File: src/rtl/alu_pkg.sv
// alu_pkg: opcode encodings, entry kinds and opcode classification shared by the ALU result buffer
//   OP_*        4-bit ALU opcodes; 0000 and 1100-1111 are illegal
//   kind_e      FIFO entry kind: KIND_GPR (register-file write) or KIND_HILO (HI/LO retire)
//   op_legal    1 when the opcode produces a result worth queueing
//   op_kind     entry kind for a legal opcode
package alu_pkg;
    localparam logic [3:0] OP_ADD = 4'b0001;
    localparam logic [3:0] OP_SUB = 4'b0010;
    localparam logic [3:0] OP_DIV = 4'b0011;
    localparam logic [3:0] OP_MUL = 4'b0100;
    localparam logic [3:0] OP_AND = 4'b0101;
    localparam logic [3:0] OP_OR  = 4'b0110;
    localparam logic [3:0] OP_XOR = 4'b0111;
    localparam logic [3:0] OP_NOR = 4'b1000;
    localparam logic [3:0] OP_SLL = 4'b1001;
    localparam logic [3:0] OP_SRL = 4'b1010;
    localparam logic [3:0] OP_ROL = 4'b1011;

    typedef enum logic {KIND_GPR, KIND_HILO} kind_e;

    function automatic logic op_legal(input logic [3:0] op);
        return op >= OP_ADD && op <= OP_ROL;
    endfunction

    function automatic kind_e op_kind(input logic [3:0] op);
        return (op == OP_DIV || op == OP_MUL) ? KIND_HILO : KIND_GPR;
    endfunction
endpackage

File: src/rtl/alu_result_fifo.sv
// alu_result_fifo: DEPTH-entry circular FIFO with occupancy count
//   clock, clear_n  rising-edge clock, asynchronous active-low reset (empties the FIFO)
//   push, wdata     write wdata at the tail (ignored when full)
//   pop             drop the head entry (ignored when empty)
//   rdata           head entry (undefined while empty)
//   full, empty     occupancy status
//   count           number of stored entries, 0..DEPTH
module alu_result_fifo #(
    parameter int W     = 8,
    parameter int DEPTH = 2
) (
    input  logic                   clock,
    input  logic                   clear_n,
    input  logic                   push,
    input  logic [W-1:0]           wdata,
    input  logic                   pop,
    output logic [W-1:0]           rdata,
    output logic                   full,
    output logic                   empty,
    output logic [$clog2(DEPTH):0] count
);
    localparam int AW = $clog2(DEPTH);

    logic [W-1:0]  r_mem [DEPTH];
    logic [AW-1:0] r_wp;
    logic [AW-1:0] r_rp;
    logic [AW:0]   r_count;
    logic          w_push;
    logic          w_pop;

    assign full   = r_count == (AW+1)'(DEPTH);
    assign empty  = r_count == '0;
    assign count  = r_count;
    assign rdata  = r_mem[r_rp];
    assign w_push = push && !full;
    assign w_pop  = pop && !empty;

    // Power-of-two DEPTH lets the pointers wrap by plain overflow.
    always_ff @(posedge clock or negedge clear_n) begin
        if (!clear_n) begin
            r_wp    <= '0;
            r_rp    <= '0;
            r_count <= '0;
        end else begin
            if (w_push) r_wp <= r_wp + 1'b1;
            if (w_pop) r_rp <= r_rp + 1'b1;
            r_count <= r_count + {{AW{1'b0}}, w_push} - {{AW{1'b0}}, w_pop};
        end
    end

    always_ff @(posedge clock) begin
        if (w_push) r_mem[r_wp] <= wdata;
    end
endmodule

File: src/rtl/alu_result_buffer.sv
// alu_result_buffer: queues ALU results; GPR results go to the register-file port, mul/div to HI/LO
//   clock, clear_n            rising-edge clock, asynchronous active-low reset
//   in_valid/in_ready         result handshake; in_ready depends only on occupancy
//   in_op, in_lo, in_hi       opcode and result words (in_hi used by mul/div only)
//   in_rdest                  destination register index
//   out_valid/out_ready       register-file write handshake with out_data, out_rdest
//   hi_q, lo_q, hilo_we       HI/LO registers and their one-cycle update strobe
//   count                     FIFO occupancy
//   op_err                    sticky illegal-opcode flag
//   ALU_RESULT_FLAGS_EN       adds out_zero, out_neg, hilo_zero status outputs
module alu_result_buffer
    import alu_pkg::*;
#(
    parameter int DATA_W  = 32,
    parameter int DEPTH   = 2,
    parameter int RADDR_W = 4
) (
    input  logic                   clock,
    input  logic                   clear_n,
    input  logic                   in_valid,
    output logic                   in_ready,
    input  logic [3:0]             in_op,
    input  logic [DATA_W-1:0]      in_lo,
    input  logic [DATA_W-1:0]      in_hi,
    input  logic [RADDR_W-1:0]     in_rdest,
    output logic                   out_valid,
    input  logic                   out_ready,
    output logic [DATA_W-1:0]      out_data,
    output logic [RADDR_W-1:0]     out_rdest,
    output logic [DATA_W-1:0]      hi_q,
    output logic [DATA_W-1:0]      lo_q,
    output logic                   hilo_we,
`ifdef ALU_RESULT_FLAGS_EN
    output logic                   out_zero,
    output logic                   out_neg,
    output logic                   hilo_zero,
`endif
    output logic [$clog2(DEPTH):0] count,
    output logic                   op_err
);
    typedef struct packed {
        kind_e              kind;
        logic [DATA_W-1:0]  hi;
        logic [DATA_W-1:0]  lo;
        logic [RADDR_W-1:0] rdest;
    } entry_t;

    entry_t            w_in;
    entry_t            w_head;
    logic              w_full;
    logic              w_empty;
    logic              w_accept;
    logic              w_push;
    logic              w_pop;
    logic [DATA_W-1:0] r_hi;
    logic [DATA_W-1:0] r_lo;
    logic              r_err;

    assign in_ready  = !w_full;
    assign w_accept  = in_valid && in_ready;
    // Illegal opcodes complete the handshake but are dropped.
    assign w_push    = w_accept && op_legal(in_op);
    assign w_in      = '{kind: op_kind(in_op), hi: in_hi, lo: in_lo, rdest: in_rdest};
    assign out_valid = !w_empty && w_head.kind == KIND_GPR;
    // A HILO entry never waits on the register file: it retires the cycle it reaches the head.
    assign hilo_we   = !w_empty && w_head.kind == KIND_HILO;
    assign w_pop     = hilo_we || (out_valid && out_ready);
    assign out_data  = out_valid ? w_head.lo : '0;
    assign out_rdest = out_valid ? w_head.rdest : '0;
    assign hi_q      = r_hi;
    assign lo_q      = r_lo;
    assign op_err    = r_err;

`ifdef ALU_RESULT_FLAGS_EN
    assign out_zero  = out_data == '0;
    assign out_neg   = out_data[DATA_W-1];
    assign hilo_zero = r_hi == '0 && r_lo == '0;
`endif

    alu_result_fifo #(.W($bits(entry_t)), .DEPTH(DEPTH)) u_fifo (
        .clock  (clock),
        .clear_n(clear_n),
        .push   (w_push),
        .wdata  (w_in),
        .pop    (w_pop),
        .rdata  (w_head),
        .full   (w_full),
        .empty  (w_empty),
        .count  (count)
    );

    always_ff @(posedge clock or negedge clear_n) begin
        if (!clear_n) begin
            r_hi  <= '0;
            r_lo  <= '0;
            r_err <= 1'b0;
        end else begin
            if (hilo_we) begin
                r_hi <= w_head.hi;
                r_lo <= w_head.lo;
            end
            if (w_accept && !op_legal(in_op)) r_err <= 1'b1;
        end
    end
endmodule

File: config.mk
export PLATFORM = asap7
export DESIGN_NAME = alu_result_buffer
export DESIGN_NICKNAME = d
export VERILOG_FILES = /design/src/rtl/alu_pkg.sv /design/src/rtl/alu_result_fifo.sv /design/src/rtl/alu_result_buffer.sv
export SDC_FILE = /design/constraint.sdc
export NUM_CORES = 1
export LEC_CHECK = 0
export BUFFER_PORTS_ARGS = -buffer_cell BUFx2_ASAP7_75t_R
export CAP_MARGIN = 20
export CORE_ASPECT_RATIO = 1.4
export CORE_MARGIN = 1
export CORE_UTILIZATION = 41
export CORNER = WC
export CTS_BUF_LIST = BUFx16f_ASAP7_75t_R
export CTS_CLUSTER_DIAMETER = 8
export DETAILED_ROUTE_END_ITERATION = 8
export PLACE_DENSITY = 0.73
export RECOVER_POWER = 25
export SYNTH_ARGS = -nofsm -noshare
export SYNTH_HDL_FRONTEND = slang
export SYNTH_SLANG_ARGS = --single-unit
File: constraint.sdc
# times in ps, capacitances in fF
create_clock -name clock -period 498 [get_ports clock]
set_input_delay 99.6 -clock clock [delete_from_list [all_inputs] [get_ports clock]]
set_output_delay 99.6 -clock clock [all_outputs]
set_load 1 [all_outputs]
==> results of run 1 <==
==> sequential cells by signal (all words and copies together) (netlist names) <==
register	flops
u_fifo.r_mem	138
hi_q	32
lo_q	32
u_fifo.count	2
op_err	1
u_fifo.r_rp	1
u_fifo.r_wp	1
==> area by class of cell <==
type	instances	share of cell area, %
flip-flops and latches	207	41.3
multi-input cells	574	37.1
repair buffers	230	11.6
well taps	158	2.87
clock buffers	13	2.60
inverters	77	2.17
tie cells	69	1.88
clock inverters	8	0.454
==> where the power goes <==
group | leakage [nW] | internal (mW) | switching, mW | total [mW]
clock | 98.8 | 0.146 | 0.135 | 0.281
sequential | 577 | 0.729 | 0.120 | 0.849
combinational | 978 | 0.548 | 0.519 | 1.07
==> critical path, delay by kind of cell, from the launching register on <==
family	cells	cell delay (ps)
buffers and inverters	3	119
flip-flops	1	92
AND/OR/NAND/NOR	2	66
AO/OA/AOI/OAI	1	46
==> metrics by stage <==
stage	std cells	setup TNS, ps	power, mW	hold slack, ps	instance area (um^2)
final	1336	-650	2.20	42.3	161
after global routing	1336	-1273	2.29	37.2	161
after CTS	1332	-768	2.19	28.3	160
after detailed placement	1304	0	1.89	82.4	154
after global placement	1304	0	1.88	80.8	154
after floorplan	1016	0	1.67	71.4	139
==> cell usage after synthesis <==
library cell,n
BUFx2,64
INVx1,76
DFFASRHQNx1,69
AND5x1,1
INVx4,1
AND3x1,35
TIEHIx1,1
BUFx6f,6
BUFx4f,9
NAND2x1,8
OAI21x1,1
BUFx3,10
OA21x2,2
AOI211x1,34
AND2x4,2
DFFHQNx1,138
OR4x1,2
AND2x2,99
AOI21x1,172
AO221x1,1
OA211x2,7
NOR3x1,1
XNOR2x2,3
AO21x1,204
AOI22x1,1
OR2x2,1
==> logic make-up (layout without fill, tap and decap cells) <==
kind of cell / Yosys count / in the layout / synth area share, %
AO/OA/AOI/OAI: 422 / 422 / 33.2
XOR/XNOR: 3 / 3 / 0.353
buffers and inverters: 166 / 328 / 7.98
flip-flops: 207 / 207 / 48.7
other: 1 / 69 / 0.0321
AND/OR/NAND/NOR: 149 / 149 / 9.74
==> worst paths after layout <==
check / startpoint / end / slack, ps / cells past startpoint
max: u_fifo.r_rp / out_data[31] / -23 / 6
max in group asynchronous: clear_n / lo_q[15] / 272 / 2
min: in_hi[28] / u_fifo.r_mem[1][64] / 42 / 2
min reg2reg: op_err / op_err / 85 / 1
min in group asynchronous: clear_n / hi_q[0] / 51 / 1
max reg2reg: u_fifo.r_rp / lo_q[4] / 4 / 9
==> per-layer routing <==
layer / part of all wire [%] / vias to the layer above
M3: 52 / 522
M2: 35 / 5175
M1: - / 3569
M4: 8.8 / 117
M5: 4.1 / 0
M6: 0 / 0
M7: 0 / -
==> timing repair <==
| action | CTS | global route |
|---|---|---|
| gates cloned | 1 | 1 |
| pin swaps | 2 | 1 |
| resized for setup | 25 | 21 |
| endpoints found under the setup margin | 37 | 37 |
| hold buffers | 0 | 0 |
| setup buffers | 6 | 5 |
==> results.tsv, run 1 <==
metric	value	unit
clockBufferDepth	3	
fin_worst_skew	5.79	ps
drv_cap	0	
grtUsagem4	2.41	%
grt_pass1_vias	8950	
drcViolationCount	0	
place_ws	26.4	ps
max_stage_delay	92	ps
rows	79	
fin_ws	-22.6	ps
drt-m2-wl	1080	um
final_cell_mix	203 x AO21x1, 190 x BUFx2, 172 x AOI21x1	
pwr_density_cell	13700	nW/um^2
m4_length	272	um
multi_input_area	59.6	um^2
setup_violations	34	
max_slew_margin	30.9	%
slew_violations	0	
dr.first_iter.drc_count	121	
tightest_slew	221	ps
yosys.area.top_type_share	29.5	%
drive_gt1_share	31.2	%
ant_nets	0	
fin_crit_sh	105	%
diodes	0	
m3_usage	19.6	%
io_buffer_count	181	
htreeDepth	1	
clk_pin_slew	23	ps
end_kind	output port	
path_class	flop to output port	
layout_commonest_cell	AO21x1	
grt_pass1_wl	4720	um
dieArea	411	um^2
dpl.hpwl	2090	um
ioPinCount	182	
cts_buffers	13	
violations	setup timing	
initial_core_util	41.7	%
cts_tree	built	
final_util	49.1	%
synth_cells	948	
hp-class	input port to flop	
synth-seq-area-share	48.7	%
grt_max_degree	70	
grt-busiest-layer	M3	
synth_top_area_cell	DFFHQNx1	
fin_crit	521	ps
firstDrtPassIters	4	
die_width	17.4	um
p_leak	1650	nW
viasPerCell	7.02	
synth.area.top_cells	DFFHQNx1 30%, DFFASRHQNx1 19%, AOI21x1 15%, AO21x1 13%, AND2x2 6.4%	
ir_worst_vdd	4270	uV
grt-ovfl-total	0	
hold_viol	0	
path_cells	BUFx6f, AND2x4, AO21x2, BUFx10, AND3x1, BUFx2	
fmax	1.92	GHz
rsz0062_at_grt	yes	
clk_latency	90	ps
slowest_stage	DFFASRHQNx1	
wl_per_cell	2.32	um
syn_area	136	um^2
nets	1248	
syn_area_per_cell	0.144	um^2
chipHeight	23.6	um
status	finished, violations left	
dr_wl_m3	1610	um
gp_congestion	0.538	
crit_required	398	ps
crit_arrival	421	ps
regArea	66.4	um^2
startpoint_type	flop	
crit_fanout	30	
fillers	1691	
wl	3090	um
grt_usage	8.92	%
root_buffer	BUFx16f	
area_growth	17.8	%
clock-sinks	207	
core	327	um^2
ys_ff_latch	207	
gr-usage-m2	18.8	%
synth_cell_types	26	
synth-warning-count	1	
vias	9383	
Power figures use the tool's default switching activity.
==> run 2, diff against run 1 <==
BUFFER_PORTS_ARGS = not set   (was -buffer_cell BUFx2_ASAP7_75t_R)
DONT_BUFFER_PORTS = 1   (was not set)
PLACE_DENSITY = 0.68   (was 0.73)
==> results.tsv, run 2 (synthesis gave the netlist of run 1 again) <==
metric	value	unit	change
firstDrtPassIters	3		was 4
chipHeight	23.6	um	unchanged
path_class	flop to output port		unchanged
grt_pass1_vias	7886		was 8950
diodes	0		unchanged
status	finished, violations left		unchanged
initial_core_util	41.7	%	unchanged
hp-class	input port to flop		unchanged
rsz0062_at_grt	yes		unchanged
path_buf_inv	3		unchanged
setup_violations	28		was 34
startpoint_type	flop		unchanged
wl	2930	um	was 3090 um
gp_congestion	0.538		about the same
regArea	66.4	um^2	unchanged
area_growth	7.89	%	was 17.8%
fmax	1.98	GHz	was 1.92 GHz
multi_input_area	59.4	um^2	was 59.6 um^2
pwr_density_cell	14100	nW/um^2	was 13700 nW/um^2
end_kind	output port		unchanged
rows	79		unchanged
fin_worst_skew	8.55	ps	was 5.79 ps
hold_viol	0		unchanged
clk_latency	92	ps	was 90 ps
wl_per_cell	2.55	um	was 2.32 um
slew_violations	70		was 0
crit_fanout	24		was 30
cts_tree	built		unchanged
fin_crit	506	ps	was 521 ps
grt_usage	8.41	%	was 8.92%
fillers	1533		was 1691
grt_max_degree	97		was 70
violations	slew limit, setup timing		was setup timing
clock-sinks	207		unchanged
dr.first_iter.drc_count	172		was 121
clockBufferDepth	3		unchanged
dieArea	411	um^2	unchanged
path_cells	BUFx3, INVx4, AO21x2, BUFx12f, AND3x1		was BUFx6f, AND2x4, AO21x2, BUFx10, AND3x1, BUFx2
clk_pin_slew	25	ps	was 23 ps
io_buffer_count	0		was 181
crit_arrival	406	ps	was 421 ps
crit_required	398	ps	about the same
top_register	u_fifo.r_mem		unchanged
slowest_stage	DFFASRHQNx1		unchanged
dp_cells	1119		was 1304
fin_ws	-7.77	ps	was -22.6 ps
final.setup.tns	-116	ps	was -650 ps
htreeDepth	1		unchanged
cts_buffers	13		unchanged
root_buffer	BUFx16f		unchanged
crit_family	buffers and inverters		unchanged
max_stage_delay	95	ps	was 92 ps
ant_nets	0		unchanged
finalNonFillerCells	1148		was 1336
vias	8628		was 9383
viasPerCell	7.52		was 7.02
max_slew_margin	-55.0	%	was 30.9%
die_width	17.4	um	unchanged
drcViolationCount	0		unchanged
nets	1060		was 1248
drive_gt1_share	18.4	%	was 31.2%
tightest_slew	496	ps	was 221 ps
layout_commonest_cell	AO21x1		unchanged
ioPinCount	182		unchanged
grt-ovfl-total	0		unchanged
fin_crit_sh	102	%	was 105%
drv_cap	0		unchanged
dpl.hpwl	1940	um	was 2090 um
core	327	um^2	unchanged
largest_register_ffs	138		unchanged
p_leak	1440	nW	was 1650 nW
ir_worst_vdd	4320	uV	was 4270 uV
grt_pass1_wl	4420	um	was 4720 um
final_cell_mix	203 x AO21x1, 172 x AOI21x1, 138 x DFFHQNx1		was 203 x AO21x1, 190 x BUFx2, 172 x AOI21x1
==> run 2: cell types whose count changed in the layout (fill, tap and decap cells not counted), sizes merged <==
| cell | previous run | this run |
|---|---|---|
| INV | 84 | 82 |
| BUF | 243 | 56 |
| CKINVDC | 1 | 2 |
==> run 2: where the power goes <==
| group | leakage (nW) | switching (mW) | total (mW) | internal [mW] |
|---|---|---|---|---|
| clock network | 107 | 0.137 | 0.294 | 0.157 |
| registers | 577 | 0.119 | 0.848 | 0.729 |
| logic | 758 | 0.483 | 0.938 | 0.454 |
| total | 1440 | 0.739 | 2.08 | 1.34 |
==> run 2: worst paths after layout <==
check | start | to | slack (ps) | depth (start not counted)
worst max-delay path | u_fifo.r_rp | out_data[27] | -8 | 5
worst min-delay path | in_lo[19] | u_fifo.r_mem[0][23] | 11 | 1
worst max register to register | u_fifo.r_rp | hi_q[29] | 19 | 6
worst min register to register | op_err | op_err | 86 | 1
max in group asynchronous | clear_n | hi_q[1] | 279 | 1
min in group asynchronous | clear_n | hi_q[18] | 127 | 1
==> run 2: timing repair <==
item	in CTS	in global routing
hold buffers	1	0
cloned	1	0
pin swaps	2	6
setup endpoints to repair	36	36
endpoints found under the hold margin	69	0
setup buffers	6	0
==> run 2: worst register-to-register path, stage delays in order, from the launching register on <==
cell	delay, ps
DFFASRHQNx1	95
BUFx3	47
INVx4	23
AO221x2	53
BUFx6f	68
AOI211x1	139
AO21x1	44
==> run 2: per-layer routing <==
layer / up-vias / track usage, % / routed length, um
M3: 512 / 17.3 / 1420
M7: - / 0 / 0
M2: 4799 / 18.3 / 1060
M4: 124 / 2.84 / 297
M6: 0 / 0 / 0
M5: 0 / 2.63 / 153
M1: 3193 / - / -
==> run 2: metrics by stage <==
step / setup slack [ps] / area [um^2] / power, mW / hold slack [ps] / utilization [%]
final: -7.77 / 147 / 2.08 / 11.3 / 45.0
after CTS: -4.67 / 147 / 2.08 / 8.87 / 44.9
after floorplan: 58.8 / 139 / 1.67 / 71.4 / -
after detailed placement: 44.0 / 140 / 1.77 / 74.0 / 42.8
after global placement: 53.3 / 140 / 1.76 / 74.1 / 42.8
after global routing: -20.0 / 147 / 2.16 / 5.75 / 45.0
==> run 2: layout make-up <==
type / count / area share (%)
repair buffers: 42 / 3.23
inverters: 77 / 2.36
clock inverters: 7 / 0.654
clock buffers: 14 / 3.05
tie cells: 69 / 2.05
well taps: 158 / 3.13
multi-input cells: 574 / 40.4
flip-flops and latches: 207 / 45.1
==> run 3, diff against run 2 <==
PLACE_DENSITY = 0.7   (was 0.68)
clock period = 445 ps   (was 498 ps; I/O delays follow)
==> results.tsv, run 3 (synthesis gave the netlist of run 1 again) <==
metric	value	unit	change
crit_fanout	5		was 24
clk_latency	93	ps	was 92 ps
fin_crit_sh	109	%	
initial_core_util	41.7	%	unchanged
dr.first_iter.drc_count	160		was 172
clkPwrFrac	15.2	%	was 14.1%
cts_buffers	14		was 13
tightest_slew	507	ps	was 496 ps
dpl.hpwl	1960	um	was 1940 um
dp_cells	1125		was 1119
diodes	0		unchanged
max_stage_delay	94	ps	was 95 ps
fin_ws	-40.8	ps	was -7.77 ps
ant_nets	0		unchanged
startpoint_type	flop		unchanged
area_growth	13.8	%	was 7.89%
intPower	1.55	mW	was 1.34 mW
hold_ws	4.11	ps	was 11.3 ps
status	finished, violations left		unchanged
largest_register_ffs	138		unchanged
grt_pass1_vias	8424		was 7886
grt_usage	8.66	%	was 8.41%
ir_worst_vdd	5560	uV	was 4320 uV
top_register	u_fifo.r_mem		unchanged
clk_pin_slew	21	ps	was 25 ps
path_class	flop to output port		unchanged
cts_tree	built		unchanged
dieArea	411	um^2	unchanged
wl_per_cell	2.46	um	was 2.55 um
p_sw	0.855	mW	was 0.739 mW
htreeDepth	1		unchanged
path_buf_inv	2		was 3
vias	9003		was 8628
firstDrtPassIters	4		was 3
io_buffer_count	0		unchanged
drive_gt1_share	25.1	%	was 18.4%
hold_viol	0		unchanged
violations	slew limit, setup timing		unchanged
final_cell_mix	203 x AO21x1, 172 x AOI21x1, 138 x DFFHQNx1		unchanged
grt_max_degree	70		was 97
crit_required	356	ps	was 398 ps
crit_arrival	397	ps	was 406 ps
final.setup.tns	-1328	ps	was -116 ps
ioPinCount	182		unchanged
rows	79		unchanged
finalNonFillerCells	1237		was 1148
nets	1147		was 1060
place_ws	8.83	ps	was 44.0 ps
p_seq_share	39.3	%	was 40.8%
p_leak	1570	nW	was 1440 nW
core	327	um^2	unchanged
rsz0062_at_grt	yes		unchanged
slowest_stage	DFFASRHQNx1		unchanged
path_cells	BUFx3, INVx4, AO21x2, AND2x4, OA211x2		was BUFx3, INVx4, AO21x2, BUFx12f, AND3x1
drv_cap	0		unchanged
fin_worst_skew	7.32	ps	was 8.55 ps
hp-class	input port to flop		unchanged
max_slew_margin	-58.5	%	was -55.0%
root_buffer	BUFx16f		unchanged
wl	3050	um	was 2930 um
clock-sinks	207		unchanged
pwr_density_cell	15500	nW/um^2	was 14100 nW/um^2
chipHeight	23.6	um	unchanged
grt_pass1_wl	4540	um	was 4420 um
drcViolationCount	0		unchanged
layout_commonest_cell	AO21x1		unchanged
clockBufferDepth	3		unchanged
setup_violations	38		was 28
die_width	17.4	um	unchanged
gp_congestion	0.536		was 0.538
slew_violations	70		unchanged
fin_crit	486	ps	
switching_share	35.5	%	was 35.6%
p_comb_share	45.5	%	was 45.1%
end_kind	output port		unchanged
crit_family	compound AO/OA/AOI/OAI gates		was buffers and inverters
viasPerCell	7.28		was 7.52
fmax	2.06	GHz	
grt-ovfl-total	0		unchanged
## run 3: worst paths after layout
check / startpoint / to / slack (ps) / depth (start not counted)
setup / recovery: u_fifo.r_rp / out_rdest[0] / -41 / 5
hold / removal: in_rdest[0] / u_fifo.r_mem[1][0] / 4 / 1
setup reg to reg: u_fifo.r_rp / lo_q[3] / 2 / 8
hold reg to reg: op_err / op_err / 84 / 1
max in group asynchronous: clear_n / lo_q[8] / 233 / 1
min in group asynchronous: clear_n / hi_q[4] / 112 / 1
## run 3: timing repair
action	CTS	global route
pin swaps	2	5
endpoints found under the hold margin	167	23
hold buffers	54	15
setup buffers	6	8
setup endpoints to repair	38	51
gates cloned	2	3
## run 3: area by class of cell
type                    count  area, um^2
well taps                 158        4.61
inverters                  77        3.50
tie cells                  69        3.02
flip-flops and latches    207        66.4
fillers                  1606         172
clock buffers              16        5.13
multi-input cells         574        59.2
clock inverters             8        1.27
repair buffers            128        12.0
## run 3: power groups by stage
stage / Sequential, mW / Combinational [mW] / Clock (mW)
after floorplan: 0.949 / 0.922 / 0
after global placement: 0.960 / 1.02 / 0
after detailed placement: 0.965 / 1.03 / 0
after CTS: 0.949 / 1.07 / 0.369
after global routing: 0.961 / 1.16 / 0.383
final: 0.947 / 1.10 / 0.366
## run 3: per-stage QoR
step	instance area (um^2)	utilization, %	power (mW)
3_5_place_dp	141	43.1	1.99
2_1_floorplan	139	-	1.87
3_3_place_gp	141	43.1	1.98
6_report	155	47.4	2.41
5_1_grt	155	47.4	2.50
4_1_cts	153	46.7	2.39
## run 3: per-layer routing
metal	GRT usage (%)	share of wire, %	up-vias	wire length, um
M7	0	0	-	0
M1	-	-	3369	-
M5	2.88	4.9	0	150
M3	18.6	51	541	1550
M6	0	0	0	0
M2	18.2	34	4957	1050
M4	2.34	9.8	136	298
